`config.mk`:
```
export PLATFORM = ihp-sg13g2
export DESIGN_NAME = pipeline_hazard_ctrl_flat
export DESIGN_NICKNAME = d
export VERILOG_FILES = /design/src/rtl/pipeline_hazard_ctrl_if.sv /design/src/rtl/pipeline_hazard_ctrl.sv /design/src/flat_wrapper.sv
export SDC_FILE = /design/constraint.sdc
export NUM_CORES = 1
export LEC_CHECK = 0
export ABC_AREA = 0
export ABC_CLOCK_PERIOD_IN_PS = 1700
export BUFFER_PORTS_ARGS = -buffer_cell sg13g2_buf_2
export CORE_UTILIZATION = 50
export DETAILED_ROUTE_END_ITERATION = 12
export PLACE_DENSITY = 0.77
export SLEW_MARGIN = 20
export SYNTH_ARGS = -nofsm -noshare
export SYNTH_HDL_FRONTEND = slang
export SYNTH_SLANG_ARGS = --single-unit
export TNS_END_PERCENT = 5
```
`constraint.sdc`:
```
create_clock -name clk -period 1.7 [get_ports clk]
set_input_delay 0.085 -clock clk [delete_from_list [all_inputs] [get_ports clk]]
set_output_delay 0.085 -clock clk [all_outputs]
set_load 0.01 [all_outputs]
```
`src/rtl/pipeline_hazard_ctrl_if.sv`:
```
// Handshake bundle between the opcode decoder/datapath and the hazard controller.
// The decoder side is the master; the controller is the slave.
interface pipeline_hazard_ctrl_if #(
    parameter int ADDR_WIDTH = 5
);
    logic [ADDR_WIDTH-1:0] id_rs;
    logic [ADDR_WIDTH-1:0] id_rt;
    logic                  id_reads_rt;
    logic                  id_write_reg;
    logic [ADDR_WIDTH-1:0] id_wnum;
    logic                  id_is_branch;
    logic                  id_is_jump;
    logic                  id_is_halt;
    logic                  ex_mem_alu_zero;

    logic                  is_load_PC;
    logic [1:0]            control_mux_for_PC;
    logic                  is_IFID_open;
    logic                  is_IDEX_open;
    logic                  is_EXMEM_open;
    logic                  is_MEMWB_open;
    logic                  ex_valid;
    logic                  mem_valid;
    logic                  wb_valid;
    logic                  halted;

    modport master (
        output id_rs, id_rt, id_reads_rt, id_write_reg, id_wnum,
               id_is_branch, id_is_jump, id_is_halt, ex_mem_alu_zero,
        input  is_load_PC, control_mux_for_PC, is_IFID_open, is_IDEX_open,
               is_EXMEM_open, is_MEMWB_open, ex_valid, mem_valid, wb_valid, halted
    );

    modport slave (
        input  id_rs, id_rt, id_reads_rt, id_write_reg, id_wnum,
               id_is_branch, id_is_jump, id_is_halt, ex_mem_alu_zero,
        output is_load_PC, control_mux_for_PC, is_IFID_open, is_IDEX_open,
               is_EXMEM_open, is_MEMWB_open, ex_valid, mem_valid, wb_valid, halted
    );
endinterface

```
`src/rtl/pipeline_hazard_ctrl.sv`:
```
// Sequencing controller for a 5-stage pipeline: RAW stalls, branch/jump flushes
// and halt draining, driven from per-stage valid bits and destination tags.
module pipeline_hazard_ctrl #(
    parameter int WIDTH        = 32,
    parameter int DRAIN_CYCLES = 3
) (
    input  logic                  clk,
    input  logic                  rst,
    pipeline_hazard_ctrl_if.slave hz
);
    localparam int ADDR_WIDTH = $clog2(WIDTH);
    localparam int CNT_W      = (DRAIN_CYCLES > 1) ? $clog2(DRAIN_CYCLES) : 1;
    localparam logic [CNT_W-1:0] CNT_LAST = CNT_W'(DRAIN_CYCLES - 1);

    typedef enum logic [1:0] {
        S_RUN    = 2'd0,
        S_DRAIN  = 2'd1,
        S_HALTED = 2'd2
    } state_t;

    state_t                r_state;
    logic [CNT_W-1:0]      r_cnt;
    logic                  r_v_id;
    logic                  r_v_ex;
    logic                  r_ex_wr;
    logic [ADDR_WIDTH-1:0] r_ex_wnum;
    logic                  r_ex_br;
    logic                  r_ex_jmp;
    logic                  r_v_mem;
    logic                  r_mem_wr;
    logic [ADDR_WIDTH-1:0] r_mem_wnum;
    logic                  r_mem_br;
    logic                  r_v_wb;
    logic                  r_wb_wr;
    logic [ADDR_WIDTH-1:0] r_wb_wnum;

    logic w_ex_writer, w_mem_writer, w_wb_writer;
    logic w_rs_hit, w_rt_hit, w_hazard;
    logic w_run, w_drain, w_halted, w_live;
    logic w_redir_br, w_redir_jp, w_stall, w_halt_go, w_advance, w_load_pc;

    // r0 is never a real destination, so it can never create a dependency.
    assign w_ex_writer  = r_v_ex  & r_ex_wr  & (r_ex_wnum  != '0);
    assign w_mem_writer = r_v_mem & r_mem_wr & (r_mem_wnum != '0);
    assign w_wb_writer  = r_v_wb  & r_wb_wr  & (r_wb_wnum  != '0);

    assign w_rs_hit = (w_ex_writer  && hz.id_rs == r_ex_wnum)
                   || (w_mem_writer && hz.id_rs == r_mem_wnum)
                   || (w_wb_writer  && hz.id_rs == r_wb_wnum);
    assign w_rt_hit = (w_ex_writer  && hz.id_rt == r_ex_wnum)
                   || (w_mem_writer && hz.id_rt == r_mem_wnum)
                   || (w_wb_writer  && hz.id_rt == r_wb_wnum);
    assign w_hazard = r_v_id & (w_rs_hit | (hz.id_reads_rt & w_rt_hit));

    assign w_run    = (r_state == S_RUN);
    assign w_drain  = (r_state == S_DRAIN);
    assign w_halted = (r_state == S_HALTED);

    // Oldest instruction wins: a taken branch in MEM outranks a jump in EX,
    // which outranks anything the ID instruction wants.
    assign w_redir_br = (w_run | w_drain) & r_v_mem & r_mem_br & hz.ex_mem_alu_zero;
    assign w_redir_jp = w_run & ~w_redir_br & r_v_ex & r_ex_jmp;
    assign w_stall    = w_run & ~w_redir_br & ~w_redir_jp & w_hazard;
    assign w_halt_go  = w_run & ~w_redir_br & ~w_redir_jp & ~w_hazard & r_v_id & hz.id_is_halt;
    assign w_advance  = w_run & ~w_redir_br & ~w_redir_jp & ~w_hazard & ~w_halt_go;
    assign w_load_pc  = w_redir_br | w_redir_jp | w_advance;

    // Outputs are forced quiet while reset is held, independent of the clock.
    assign w_live                = rst & ~w_halted;
    assign hz.is_load_PC         = rst & w_load_pc;
    assign hz.is_IFID_open       = rst & w_load_pc;
    assign hz.control_mux_for_PC = !rst      ? 2'd0 :
                                   w_redir_br ? 2'd1 :
                                   w_redir_jp ? 2'd2 : 2'd0;
    assign hz.is_IDEX_open       = w_live;
    assign hz.is_EXMEM_open      = w_live;
    assign hz.is_MEMWB_open      = w_live;
    assign hz.ex_valid           = w_live & r_v_ex;
    assign hz.mem_valid          = w_live & r_v_mem;
    assign hz.wb_valid           = w_live & r_v_wb;
    assign hz.halted             = rst & w_halted;

    always_ff @(posedge clk or negedge rst) begin
        if (!rst) begin
            r_state    <= S_RUN;
            r_cnt      <= '0;
            r_v_id     <= 1'b0;
            r_v_ex     <= 1'b0;
            r_ex_wr    <= 1'b0;
            r_ex_wnum  <= '0;
            r_ex_br    <= 1'b0;
            r_ex_jmp   <= 1'b0;
            r_v_mem    <= 1'b0;
            r_mem_wr   <= 1'b0;
            r_mem_wnum <= '0;
            r_mem_br   <= 1'b0;
            r_v_wb     <= 1'b0;
            r_wb_wr    <= 1'b0;
            r_wb_wnum  <= '0;
        end else if (!w_halted) begin
            r_v_wb    <= r_v_mem;
            r_wb_wr   <= r_mem_wr;
            r_wb_wnum <= r_mem_wnum;
            if (w_redir_br) begin
                // A taken branch also squashes a halt that was draining behind it.
                r_v_id  <= 1'b0;
                r_v_ex  <= 1'b0;
                r_v_mem <= 1'b0;
                r_state <= S_RUN;
                r_cnt   <= '0;
            end else begin
                r_v_mem    <= r_v_ex;
                r_mem_wr   <= r_ex_wr;
                r_mem_wnum <= r_ex_wnum;
                r_mem_br   <= r_ex_br;
                if (w_advance) begin
                    r_v_id    <= 1'b1;
                    r_v_ex    <= r_v_id;
                    r_ex_wr   <= r_v_id & hz.id_write_reg;
                    r_ex_wnum <= hz.id_wnum;
                    r_ex_br   <= r_v_id & hz.id_is_branch;
                    r_ex_jmp  <= r_v_id & hz.id_is_jump;
                end else begin
                    r_v_ex    <= 1'b0;
                    r_ex_wr   <= 1'b0;
                    r_ex_wnum <= '0;
                    r_ex_br   <= 1'b0;
                    r_ex_jmp  <= 1'b0;
                    if (!w_stall) r_v_id <= 1'b0;
                end
                if (w_halt_go) begin
                    r_state <= S_DRAIN;
                    r_cnt   <= '0;
                end else if (w_drain) begin
                    if (r_cnt == CNT_LAST) r_state <= S_HALTED;
                    else                   r_cnt   <= r_cnt + 1'b1;
                end
            end
        end
    end
endmodule
```
`src/flat_wrapper.sv`:
```
// flat-port wrapper written by rule: the top's interface ports become plain ports
module pipeline_hazard_ctrl_flat 
#(
    parameter int WIDTH        = 32,
    parameter int DRAIN_CYCLES = 3
)
  (clk, rst, hz_id_rs, hz_id_rt, hz_id_reads_rt, hz_id_write_reg, hz_id_wnum, hz_id_is_branch, hz_id_is_jump, hz_id_is_halt, hz_ex_mem_alu_zero, hz_is_load_PC, hz_control_mux_for_PC, hz_is_IFID_open, hz_is_IDEX_open, hz_is_EXMEM_open, hz_is_MEMWB_open, hz_ex_valid, hz_mem_valid, hz_wb_valid, hz_halted);
  pipeline_hazard_ctrl_if hz_i ();
  input  logic clk;
  input  logic rst;
  input wire logic [$bits(hz_i.id_rs)-1:0] hz_id_rs;
  input wire logic [$bits(hz_i.id_rt)-1:0] hz_id_rt;
  input wire logic [$bits(hz_i.id_reads_rt)-1:0] hz_id_reads_rt;
  input wire logic [$bits(hz_i.id_write_reg)-1:0] hz_id_write_reg;
  input wire logic [$bits(hz_i.id_wnum)-1:0] hz_id_wnum;
  input wire logic [$bits(hz_i.id_is_branch)-1:0] hz_id_is_branch;
  input wire logic [$bits(hz_i.id_is_jump)-1:0] hz_id_is_jump;
  input wire logic [$bits(hz_i.id_is_halt)-1:0] hz_id_is_halt;
  input wire logic [$bits(hz_i.ex_mem_alu_zero)-1:0] hz_ex_mem_alu_zero;
  output wire logic [$bits(hz_i.is_load_PC)-1:0] hz_is_load_PC;
  output wire logic [$bits(hz_i.control_mux_for_PC)-1:0] hz_control_mux_for_PC;
  output wire logic [$bits(hz_i.is_IFID_open)-1:0] hz_is_IFID_open;
  output wire logic [$bits(hz_i.is_IDEX_open)-1:0] hz_is_IDEX_open;
  output wire logic [$bits(hz_i.is_EXMEM_open)-1:0] hz_is_EXMEM_open;
  output wire logic [$bits(hz_i.is_MEMWB_open)-1:0] hz_is_MEMWB_open;
  output wire logic [$bits(hz_i.ex_valid)-1:0] hz_ex_valid;
  output wire logic [$bits(hz_i.mem_valid)-1:0] hz_mem_valid;
  output wire logic [$bits(hz_i.wb_valid)-1:0] hz_wb_valid;
  output wire logic [$bits(hz_i.halted)-1:0] hz_halted;
  assign hz_i.id_rs = hz_id_rs;
  assign hz_i.id_rt = hz_id_rt;
  assign hz_i.id_reads_rt = hz_id_reads_rt;
  assign hz_i.id_write_reg = hz_id_write_reg;
  assign hz_i.id_wnum = hz_id_wnum;
  assign hz_i.id_is_branch = hz_id_is_branch;
  assign hz_i.id_is_jump = hz_id_is_jump;
  assign hz_i.id_is_halt = hz_id_is_halt;
  assign hz_i.ex_mem_alu_zero = hz_ex_mem_alu_zero;
  assign hz_is_load_PC = hz_i.is_load_PC;
  assign hz_control_mux_for_PC = hz_i.control_mux_for_PC;
  assign hz_is_IFID_open = hz_i.is_IFID_open;
  assign hz_is_IDEX_open = hz_i.is_IDEX_open;
  assign hz_is_EXMEM_open = hz_i.is_EXMEM_open;
  assign hz_is_MEMWB_open = hz_i.is_MEMWB_open;
  assign hz_ex_valid = hz_i.ex_valid;
  assign hz_mem_valid = hz_i.mem_valid;
  assign hz_wb_valid = hz_i.wb_valid;
  assign hz_halted = hz_i.halted;
  pipeline_hazard_ctrl #(.WIDTH(WIDTH), .DRAIN_CYCLES(DRAIN_CYCLES)) u_core (.clk(clk), .rst(rst), .hz(hz_i));
endmodule
```
==> summary.md, run 1 <==
| Metric | Value |
|---|---|
| Routing usage on Metal4 | `0%` |
| Largest net degree at the start of global routing | `9` |
| Worst Path Required | `1.62 ns` |
| Register area share after synthesis | `45.34%` |
| DR pass1 iterations | `4` |
| Compound-Gate Fraction of Synth Area | `8.793%` |
| CTS root buf | `buf_4` |
| Final hold vios | `0` |
| Initial antenna violation count | `0` |
| Clk buf depth | `2` |
| Final Power | `1.591 mW` |
| Final setup fails | `0` |
| Fin crit share | `88.23%` |
| Port bufs | `33` |
| Fmax achieved | `0.6667 GHz` |
| Final nets | `257` |
| Headroom to the max-slew limit | `88.10%` |
| GRT Overall Usage | `6.581%` |
| Yosys top cell by area | `dfrbpq_1` |
| Placer Congestion | `0.5076` |
| Hold buffers post-CTS | `0` |
| Placed wire-length estimate | `4.391 mm` |
| Area grow syn2layout | `14.48%` |
| Hold WC Path Type | `primary input to flop` |
| XOR/XNOR Fraction of Synth Area | `14.36%` |
| RSZ-0062 raised after global routing | `false` |
| Largest family of logic cells by synthesized area | `simple AND/OR/NAND/NOR gates` |
| Most Used Layer, Global Route | `Metal2` |
| First-pass GRT wire length | `9.288 mm` |
| Metal2 Use GR | `16.62%` |
| Syn avg cell area | `16.67 sq um` |
| Cell Pwr Density | `443.6 nW/um^2` |
| Final slew viol count | `0` |
| Vias per cell | `6.145` |
| H-tree depth | `3` |
| DRC violations left | `0` |
| Well tap count | `0` |
| Post-CTS Setup Bufs | `0` |
| Leakage | `162.1 nW` |
| VDD IR-drop max | `3.397 mV` |
| Total gr overflow | `0` |
| Synthesized area | `3133 sq um` |
| Routed len/inst | `23.55 microns` |
| Post-CTS Resized | `0` |
| Setup crit end kind | `output pin` |
| Yosys reg bits | `29` |
| Crit start category | `flop` |
| Core Region | `5951 sq um` |
| Simple-gate share of the synthesized area | `20.79%` |
| CTS clk-pin slew, worst paths | `0.04 ns` |
| Proportion of layout cells with a drive suffix above 1 | `19.57%` |
| Status | `complete, no violations` |
| Number of unique standard cell types used by synthesis | `29` |
| Final cell count without fillers | `235` |
| CTS sink count | `29` |
| TritonCTS buffer count | `9` |
| Crit Path Category | `flop to output pin` |
| Max-fanout violation count | `0` |
| Die Wd | `114.2 microns` |
| Worst-Skew Late Latency | `0.22 ns` |
| Max-cap violations | `0` |
| Diodes inserted | `0` |
| Die area | `13030 sq um` |
| Num ports | `34` |
| Number of global-route vias before repair | `1569` |
| Tmin final | `1.500 ns` |
| Synth warnings | `1` |
| Arrival @ worst endpoint | `1.41 ns` |
| CTS tree | `built` |
| Synth top area cells | `dfrbpq_1 (45%), xor2_1 (12%), mux2_1 (6.9%)` |
| Clock skew | `0.003964 ns` |
| Post-Route WL | `5.535 mm` |
| Detail Route Antenna Nets | `0` |
| Synth Instances | `188` |
| Iteration-0 DRC count of the detailed router | `78` |
| Worst Max-Slew Pin Slew | `0.2983 ns` |
| Post-synthesis mux area share | `7.586%` |
| Placed cells | `223` |
| Row count | `20` |
| Starting Density | `52.65%` |
| Setup TNS | `0 ns` |
| Metal3 Usage GRT | `10.43%` |
| Via count | `1444` |
| Post-Synthesis Net Count | `211` |
| Worst Path Max Fanout | `5` |
| Die Height | `114.2 microns` |
| Synth top area share | `45.34%` |
[sequential cells by signal (all words and copies together), names as in the netlist, 2 cells and up]
| signal | count |
|---|---|
| u_core.r_ex_wnum | 5 |
| u_core.r_state | 2 |
| u_core.r_cnt | 2 |
| u_core.r_mem_wnum | 5 |
| u_core.r_wb_wnum | 5 |
[routing by layer]
| metal | part of all wire (%) | routed length, microns |
|---|---|---|
| Metal5 | 0 | 0 |
| Metal4 | 0.89 | 49 |
| Metal3 | 45 | 2479 |
| Metal2 | 54 | 3007 |
[critical path, stage by stage, from the launching register on]
cell and delay, ns:
dfrbpq_1 0.25, xor2_1 0.13, nor3_1 0.05, a22oi_1 0.14
or2_1 0.15, nand4_1 0.13, a221oi_1 0.20, buf_2 0.13
[cells by family after synthesis]
| group | count (synthesis) |
|---|---|
| XOR/XNOR | 31 |
| flip-flops | 29 |
| AO/OA/AOI/OAI | 26 |
| multiplexers | 13 |
| buffers and inverters | 15 |
| AND/OR/NAND/NOR | 74 |
[cells in the mapped netlist, drive strengths merged]
cell type	count
o21ai	10
nand3	4
and2	9
nor4	5
or4	1
a21o	2
a22oi	8
a21oi	3
mux2	13
nand2b	4
xnor2	5
a221oi	3
and3	1
nand2	21
xor2	26
or3	1
nor3	10
nor2	10
nor2b	2
inv	10
dfrbpq	29
buf	5
nand3b	1
or2	2
nand4	3
[where the power goes]
part / total (mW) / internal [mW] / switching, mW
Clock: 0.361 / 0.198 / 0.163
Combinational: 0.197 / 0.110 / 0.0869
Sequential: 1.03 / 0.986 / 0.0471
Total: 1.59 / 1.29 / 0.297
[layout make-up]
class,count,area (sq um)
clock buffers,9,130.6
flip-flops and latches,29,1421
repair buffers,40,350.2
multi-input cells,144,1615
clock inverters,3,16.33
fillers,333,2364
inverters,10,54.43
[final timing paths]
| kind | start | to | slack (ns) | depth (start not counted) |
|---|---|---|---|---|
| max | u_core.r_ex_wnum[4] | hz_is_IFID_open | 0.20 | 7 |
| min | hz_id_wnum[3] | u_core.r_ex_wnum[3] | 0.03 | 3 |
| max reg2reg | u_core.r_v_mem | u_core.r_ex_br | 0.35 | 6 |
| min reg2reg | u_core.r_mem_br | u_core.r_mem_br | 0.30 | 2 |
| max in group asynchronous | rst | u_core.r_cnt[0] | 1.08 | 3 |
| min in group asynchronous | rst | u_core.r_ex_wnum[4] | 0.10 | 1 |
[layout by cell type, fill, tap and decap left out, types with 8 or more instances in the layout]
cell type	synthesis	routed
buf_4	1	9
inv_1	10	13
nand2_1	21	21
nor2_1	10	10
xor2_1	26	26
nor3_1	10	10
o21ai_1	10	10
mux2_1	12	12
buf_2	0	33
and2_1	9	9
dfrbpq_1	29	29
a22oi_1	8	8
[through the flow]
| step | cell area (sq um) | hold WS (ns) | utilization [%] | setup slack [ns] |
|---|---|---|---|---|
| final | 3587 | 0.03309 | 60.27 | 0.2001 |
| after global routing | 3587 | 0.01477 | 60.27 | 0.05990 |
| after global placement | 3440 | 0.2549 | 57.80 | 0.3966 |
| after floorplan | 3133 | 0.1820 | - | 0.5342 |
| after detailed placement | 3440 | 0.2582 | 57.80 | 0.3702 |
| after CTS | 3587 | 0.02761 | 60.27 | 0.1900 |
Power figures use the tool's default switching activity.
==> run 2: changes to the inputs <==
Settings changed: MAX_ROUTING_LAYER set to Metal4.
==> run 2 against run 1 <==
  * Worst setup slack got worse by 0.0042 ns
  * Non-clock buffer count did not move
  * Worst hold slack improved by 0.0011 ns
  * Combinational power barely moved
  * Design area did not move
  * Register-to-register slack barely moved
  * Critical path type unchanged
  * Sequential share of layout area did not move
  * Sequential power barely moved
  * Cell count did not move
  * Critical path depth did not move
  * Core utilization did not move
  * Critical endpoint unchanged
==> summary.md, run 2 (synthesized netlist as in run 1, its figures left out) <==
| Metric | Value |
|---|---|
| Iteration-0 DRC count of the detailed router | `75` |
| Clock skew | `0.004507 ns` |
| Total gr overflow | `0` |
| Diodes inserted | `0` |
| VDD IR-drop max | `3.396 mV` |
| H-tree depth | `3` |
| Final setup fails | `0` |
| Int Power | `1.294 mW` |
| Cell Pwr Density | `443.5 nW/um^2` |
| Fmax achieved | `0.6648 GHz` |
| Port bufs | `33` |
| RSZ-0062 raised after global routing | `false` |
| Tmin final | `1.504 ns` |
| Final hold vios | `0` |
| Fin crit share | `88.48%` |
| Post-Route WL | `5.565 mm` |
| DR pass1 iterations | `4` |
| Die Wd | `114.2 microns` |
| Detail Route Antenna Nets | `0` |
| Well tap count | `0` |
| CTS clk-pin slew, worst paths | `0.04 ns` |
| Arrival @ worst endpoint | `1.42 ns` |
| Worst Max-Slew Pin Slew | `0.3006 ns` |
| Crit Path Category | `flop to output pin` |
| First-pass GRT wire length | `9.331 mm` |
| Placed wire-length estimate | `4.391 mm` |
| Crit start category | `flop` |
| Num ports | `34` |
| Setup TNS | `0 ns` |
| Starting Density | `52.65%` |
| Post-CTS Resized | `0` |
| Biggest regs | `u_core.r_ex_wnum: 5 flops, u_core.r_mem_wnum: 5 flops, u_core.r_wb_wnum: 5 flops` |
| Leakage | `162.1 nW` |
| Area grow syn2layout | `14.48%` |
| Vias per cell | `6.123` |
| Logic pwr share | `12.4%` |
| Die area | `13030 sq um` |
| Hold buffers post-CTS | `0` |
| Setup crit end kind | `output pin` |
| Number of global-route vias before repair | `1575` |
| Wire length on Metal3 | `2.464 mm` |
| Routed len/inst | `23.68 microns` |
| Final nets | `257` |
| Net Sw Frac | `18.64%` |
| Worst Path Required | `1.62 ns` |
| Final cell count without fillers | `235` |
| Max-cap violations | `0` |
| Layout Utilization | `60.27%` |
| Sequential power share | `65.0%` |
| Most common cell after layout, fill and taps aside | `buf_2` |
| CTS root buf | `buf_4` |
| Worst-Skew Late Latency | `0.22 ns` |
| Largest net degree at the start of global routing | `9` |
| Core Region | `5951 sq um` |
| Sw power | `0.2965 mW` |
| Status | `complete, no violations` |
| Row count | `20` |
| CTS tree | `built` |
| DRC violations left | `0` |
| Metal2 wire length | `3.023 mm` |
| Die Height | `114.2 microns` |
| Post-CTS Setup Bufs | `0` |
| Fill count | `333` |
| Hold WC Path Type | `primary input to flop` |
| GRT Overall Usage | `9.183%` |
| TritonCTS buffer count | `9` |
| Highest layer used for signal routing | `Metal4` |
| Via count | `1439` |
| Final slew viol count | `0` |
| Most frequent cells in the layout | `buf_2 (33), dfrbpq_1 (29), xor2_1 (26), nand2_1 (21), inv_1 (13)` |
| CTS sink count | `29` |
| Proportion of layout cells with a drive suffix above 1 | `19.57%` |
| Headroom to the max-slew limit | `88.01%` |
| Setup ws final | `0.1959 ns` |
| Placer Congestion | `0.6296` |
| Max-fanout violation count | `0` |
| Cell area after placement | `3440 sq um` |
| Clock power frac | `22.7%` |
| Clk buf depth | `2` |
| DR WL Metal4 | `77 microns` |
| Final instance area | `3587 sq um` |
| Place WS | `0.3702 ns` |
| Worst Path Max Fanout | `5` |
| Initial antenna violation count | `0` |
| Placed cells | `223` |
## run 2: cell counts in the layout (fill, tap and decap cells not counted)
No cell type changed its count.
## run 2: area by class of cell
type,instances,area [sq um],share of cell area [%]
Clock inverter,3,16.33,0.4552
Timing Repair Buffer,40,350.2,9.762
Inverter,10,54.43,1.517
Sequential cell,29,1421,39.61
Multi-Input combinational cell,144,1615,45.02
Clock buffer,9,130.6,3.642
## run 2: final timing paths
kind / startpoint / endpoint / slack [ns] / cells after the start
max in group asynchronous: rst / u_core.r_cnt[0] / 1.09 / 3
min in group asynchronous: rst / u_core.r_ex_wnum[4] / 0.10 / 1
setup reg to reg: u_core.r_v_mem / u_core.r_ex_br / 0.35 / 6
setup / recovery: u_core.r_ex_wnum[4] / hz_is_IFID_open / 0.20 / 7
hold / removal: hz_id_wnum[3] / u_core.r_ex_wnum[3] / 0.03 / 3
hold reg to reg: u_core.r_mem_br / u_core.r_mem_br / 0.30 / 2
## run 2: stage by stage
| step | total power [mW] | hold slack [ns] |
|---|---|---|
| floorplan | 1.169 | 0.1820 |
| global placement | 1.236 | 0.2549 |
| detailed placement | 1.238 | 0.2582 |
| CTS | 1.597 | 0.02761 |
| global route | 1.659 | 0.01492 |
| finish | 1.591 | 0.03424 |
## run 2: per-layer routing
metal | vias to the layer above | global-route usage [%]
Metal3 | 20 | 10.37
Metal4 | 0 | 0
Metal5 | - | -
Metal2 | 656 | 16.81
Metal1 | 763 | -
## run 2: critical path, cell delays in order (launching register included)
cell and delay [ns]:
dfrbpq_1 0.25, xor2_1 0.14, nor3_1 0.06, a22oi_1 0.14
or2_1 0.15, nand4_1 0.13, a221oi_1 0.20, buf_2 0.13
## run 2: power by group through the flow
stage	Sequential, mW	Combinational (mW)	Clock [mW]
2_1_floorplan	1.03	0.140	0
3_3_place_gp	1.04	0.195	0
3_5_place_dp	1.04	0.196	0
4_1_cts	1.03	0.197	0.367
5_1_grt	1.04	0.221	0.398
6_report	1.03	0.197	0.361
==> run 3: changes to the inputs <==
--- a/config.mk
+++ b/config.mk
@@ -9,3 +9,3 @@
 export ABC_CLOCK_PERIOD_IN_PS = 1700
-export BUFFER_PORTS_ARGS = -buffer_cell sg13g2_buf_2
+export BUFFER_PORTS_ARGS = -buffer_cell sg13g2_buf_1
 export CORE_UTILIZATION = 50
==> constraint.sdc (replaced) <==
create_clock -name clk -period 1.7 [get_ports clk]
set_input_delay 0.17 -clock clk [delete_from_list [all_inputs] [get_ports clk]]
set_output_delay 0.17 -clock clk [all_outputs]
set_load 0.01 [all_outputs]
==> run 3 against run 2 <==
  * Via count fell by 1.3%
  * Highest routed layer unchanged
  * Largest cell class unchanged
  * Clock skew increased by 0.0031 ns
  * Count of clock-buffer cells in the layout is the same
==> summary.md, run 3 (synthesized netlist as in run 1, its figures left out) <==
| Metric | Value |
|---|---|
| Core Region | `5951 sq um` |
| Metal2 wire length | `2.968 mm` |
| Initial antenna violation count | `0` |
| Setup crit end kind | `output pin` |
| Most Used Layer, Global Route | `Metal2` |
| Placed wire-length estimate | `4.261 mm` |
| First-pass GRT wire length | `8.935 mm` |
| Iteration-0 DRC count of the detailed router | `96` |
| Logic pwr share | `12.2%` |
| Clock power frac | `23.1%` |
| HP Start | `hz_id_wnum[3]` |
| CTS root buf | `buf_4` |
| Diodes inserted | `0` |
| Final slew viol count | `0` |
| DR WL Metal4 | `183 microns` |
| Fmax achieved | `0.6377 GHz` |
| GRT Overall Usage | `8.891%` |
| Proportion of layout cells with a drive suffix above 1 | `10.50%` |
| Wire length on Metal3 | `2.446 mm` |
| Starting Density | `52.65%` |
| Detail Route Antenna Nets | `0` |
| Most common cell after layout, fill and taps aside | `buf_1` |
| Sw power | `0.3116 mW` |
| H-tree depth | `3` |
| Int Power | `1.295 mW` |
| Routing usage on Metal4 | `0%` |
| Post-Route WL | `5.599 mm` |
| Clock skew | `0.007605 ns` |
| Crit start category | `flop` |
| Die area | `13030 sq um` |
| Final nets | `260` |
| Worst r2r src | `u_core.r_wb_wnum[2]` |
| Crit Path Category | `flop to output pin` |
| Hold Crit Depth | `3` |
| TritonCTS buffer count | `9` |
| Worst Path Required | `1.53 ns` |
| Final hold vios | `0` |
| CTS sink count | `29` |
| Vias per cell | `5.966` |
| Largest net degree at the start of global routing | `9` |
| Worst-Skew Late Latency | `0.22 ns` |
| Setup TNS | `0 ns` |
| Max-cap violations | `0` |
| Cell Pwr Density | `447.8 nW/um^2` |
| Number of global-route vias before repair | `1483` |
| Worst Max-Slew Pin Slew | `0.3005 ns` |
| Arrival @ worst endpoint | `1.40 ns` |
| Net Sw Frac | `19.39%` |
| Worst Path Max Fanout | `5` |
| Hold buffers post-CTS | `0` |
| Num ports | `34` |
| Final Power | `1.607 mW` |
| Row count | `20` |
| Critical R2R Capture | `u_core.r_ex_wnum[1]` |
| Leakage | `162.4 nW` |
| Metal3 Usage GRT | `10.29%` |
| Area grow syn2layout | `14.53%` |
| Metal2 Use GR | `15.96%` |
| Status | `complete, no violations` |
| DR pass1 iterations | `4` |
| WHS Endpoint | `u_core.r_ex_wnum[3]` |
| Cells on worst reg2reg path | `6` |
| Tmin final | `1.568 ns` |
| RSZ-0062 raised after global routing | `false` |
| VDD IR-drop max | `4.680 mV` |
| R2r setup slk | `0.37 ns` |
| Sequential power share | `64.7%` |
| Via count | `1420` |
| Biggest regs | `u_core.r_ex_wnum: 5 flops, u_core.r_mem_wnum: 5 flops, u_core.r_wb_wnum: 5 flops` |
| Die Height | `114.2 microns` |
| Die Wd | `114.2 microns` |
| DRC violations left | `0` |
| Port bufs | `33` |
| Total gr overflow | `0` |
| Placer Congestion | `0.6166` |
| Most frequent cells in the layout | `buf_1 (40), xor2_1 (26), dfrbpq_1 (22), nand2_1 (21), inv_1 (13)` |
| Routed len/inst | `23.53 microns` |
| CP startpoint | `u_core.r_mem_wnum[2]` |
| Layout Utilization | `60.30%` |
| CTS clk-pin slew, worst paths | `0.04 ns` |
| Hold WC Path Type | `primary input to flop` |
| CTS tree | `built` |
| Final setup fails | `0` |
| Max-fanout violation count | `0` |
| Headroom to the max-slew limit | `88.02%` |
| Fin crit share | `92.24%` |
| Clk buf depth | `2` |
| Well tap count | `0` |
==> run 3: through the flow <==
step / instances / setup WS, ns / hold slack (ns) / area, sq um
floorplan: 188 / 0.4492 / 0.2634 / 3133
global placement: 223 / 0.3358 / 0.2765 / 3382
CTS: 235 / 0.1067 / 0.1007 / 3529
detailed placement: 223 / 0.3116 / 0.2812 / 3382
global route: 238 / 0.005987 / 0.09018 / 3589
finish: 238 / 0.1319 / 0.1147 / 3589
==> run 3: area by class of cell <==
type	instances	area, sq um
timing repair buffer	43	317.5
multi-input combinational	144	1637
inverter	10	54.43
sequential	29	1433
clock inverter	3	16.33
clock buffer	9	130.6
fill	331	2362
==> run 3: repair_timing <==
action	in CTS	in global routing
gates resized for setup	0	11
setup buffers	0	3
setup endpoints to repair	0	2
==> run 3: power groups by stage <==
stage | clock network (mW) | registers (mW) | logic, mW
global placement | 0 | 1.04 | 0.188
global route | 0.417 | 1.04 | 0.219
finish | 0.372 | 1.04 | 0.196
CTS | 0.383 | 1.03 | 0.192
detailed placement | 0 | 1.04 | 0.190
floorplan | 0 | 1.03 | 0.140
==> run 3: worst max path at each step <==
stage | to | slack (ns) | cells after the start
after floorplan | hz_is_load_PC | 0.45 | 7
after global placement | hz_is_IFID_open | 0.34 | 8
after detailed placement | hz_is_load_PC | 0.31 | 8
after CTS | hz_is_load_PC | 0.11 | 7
after global routing | hz_is_IFID_open | 0.006 | 7
final | hz_is_IFID_open | 0.13 | 7
==> run 3: metal layers <==
metal,share of wire [%],vias up
Metal1,-,770
Metal2,53,618
Metal5,0,-
Metal3,44,32
Metal4,3.3,0
==> run 3: worst max-delay path: stages (launching register included) <==
cell,delay [ns]
dfrbpq_1,0.23
xor2_1,0.12
nor4_1,0.21
a22oi_1,0.12
or3_2,0.22
nand4_1,0.07
a221oi_1,0.10
buf_2,0.12
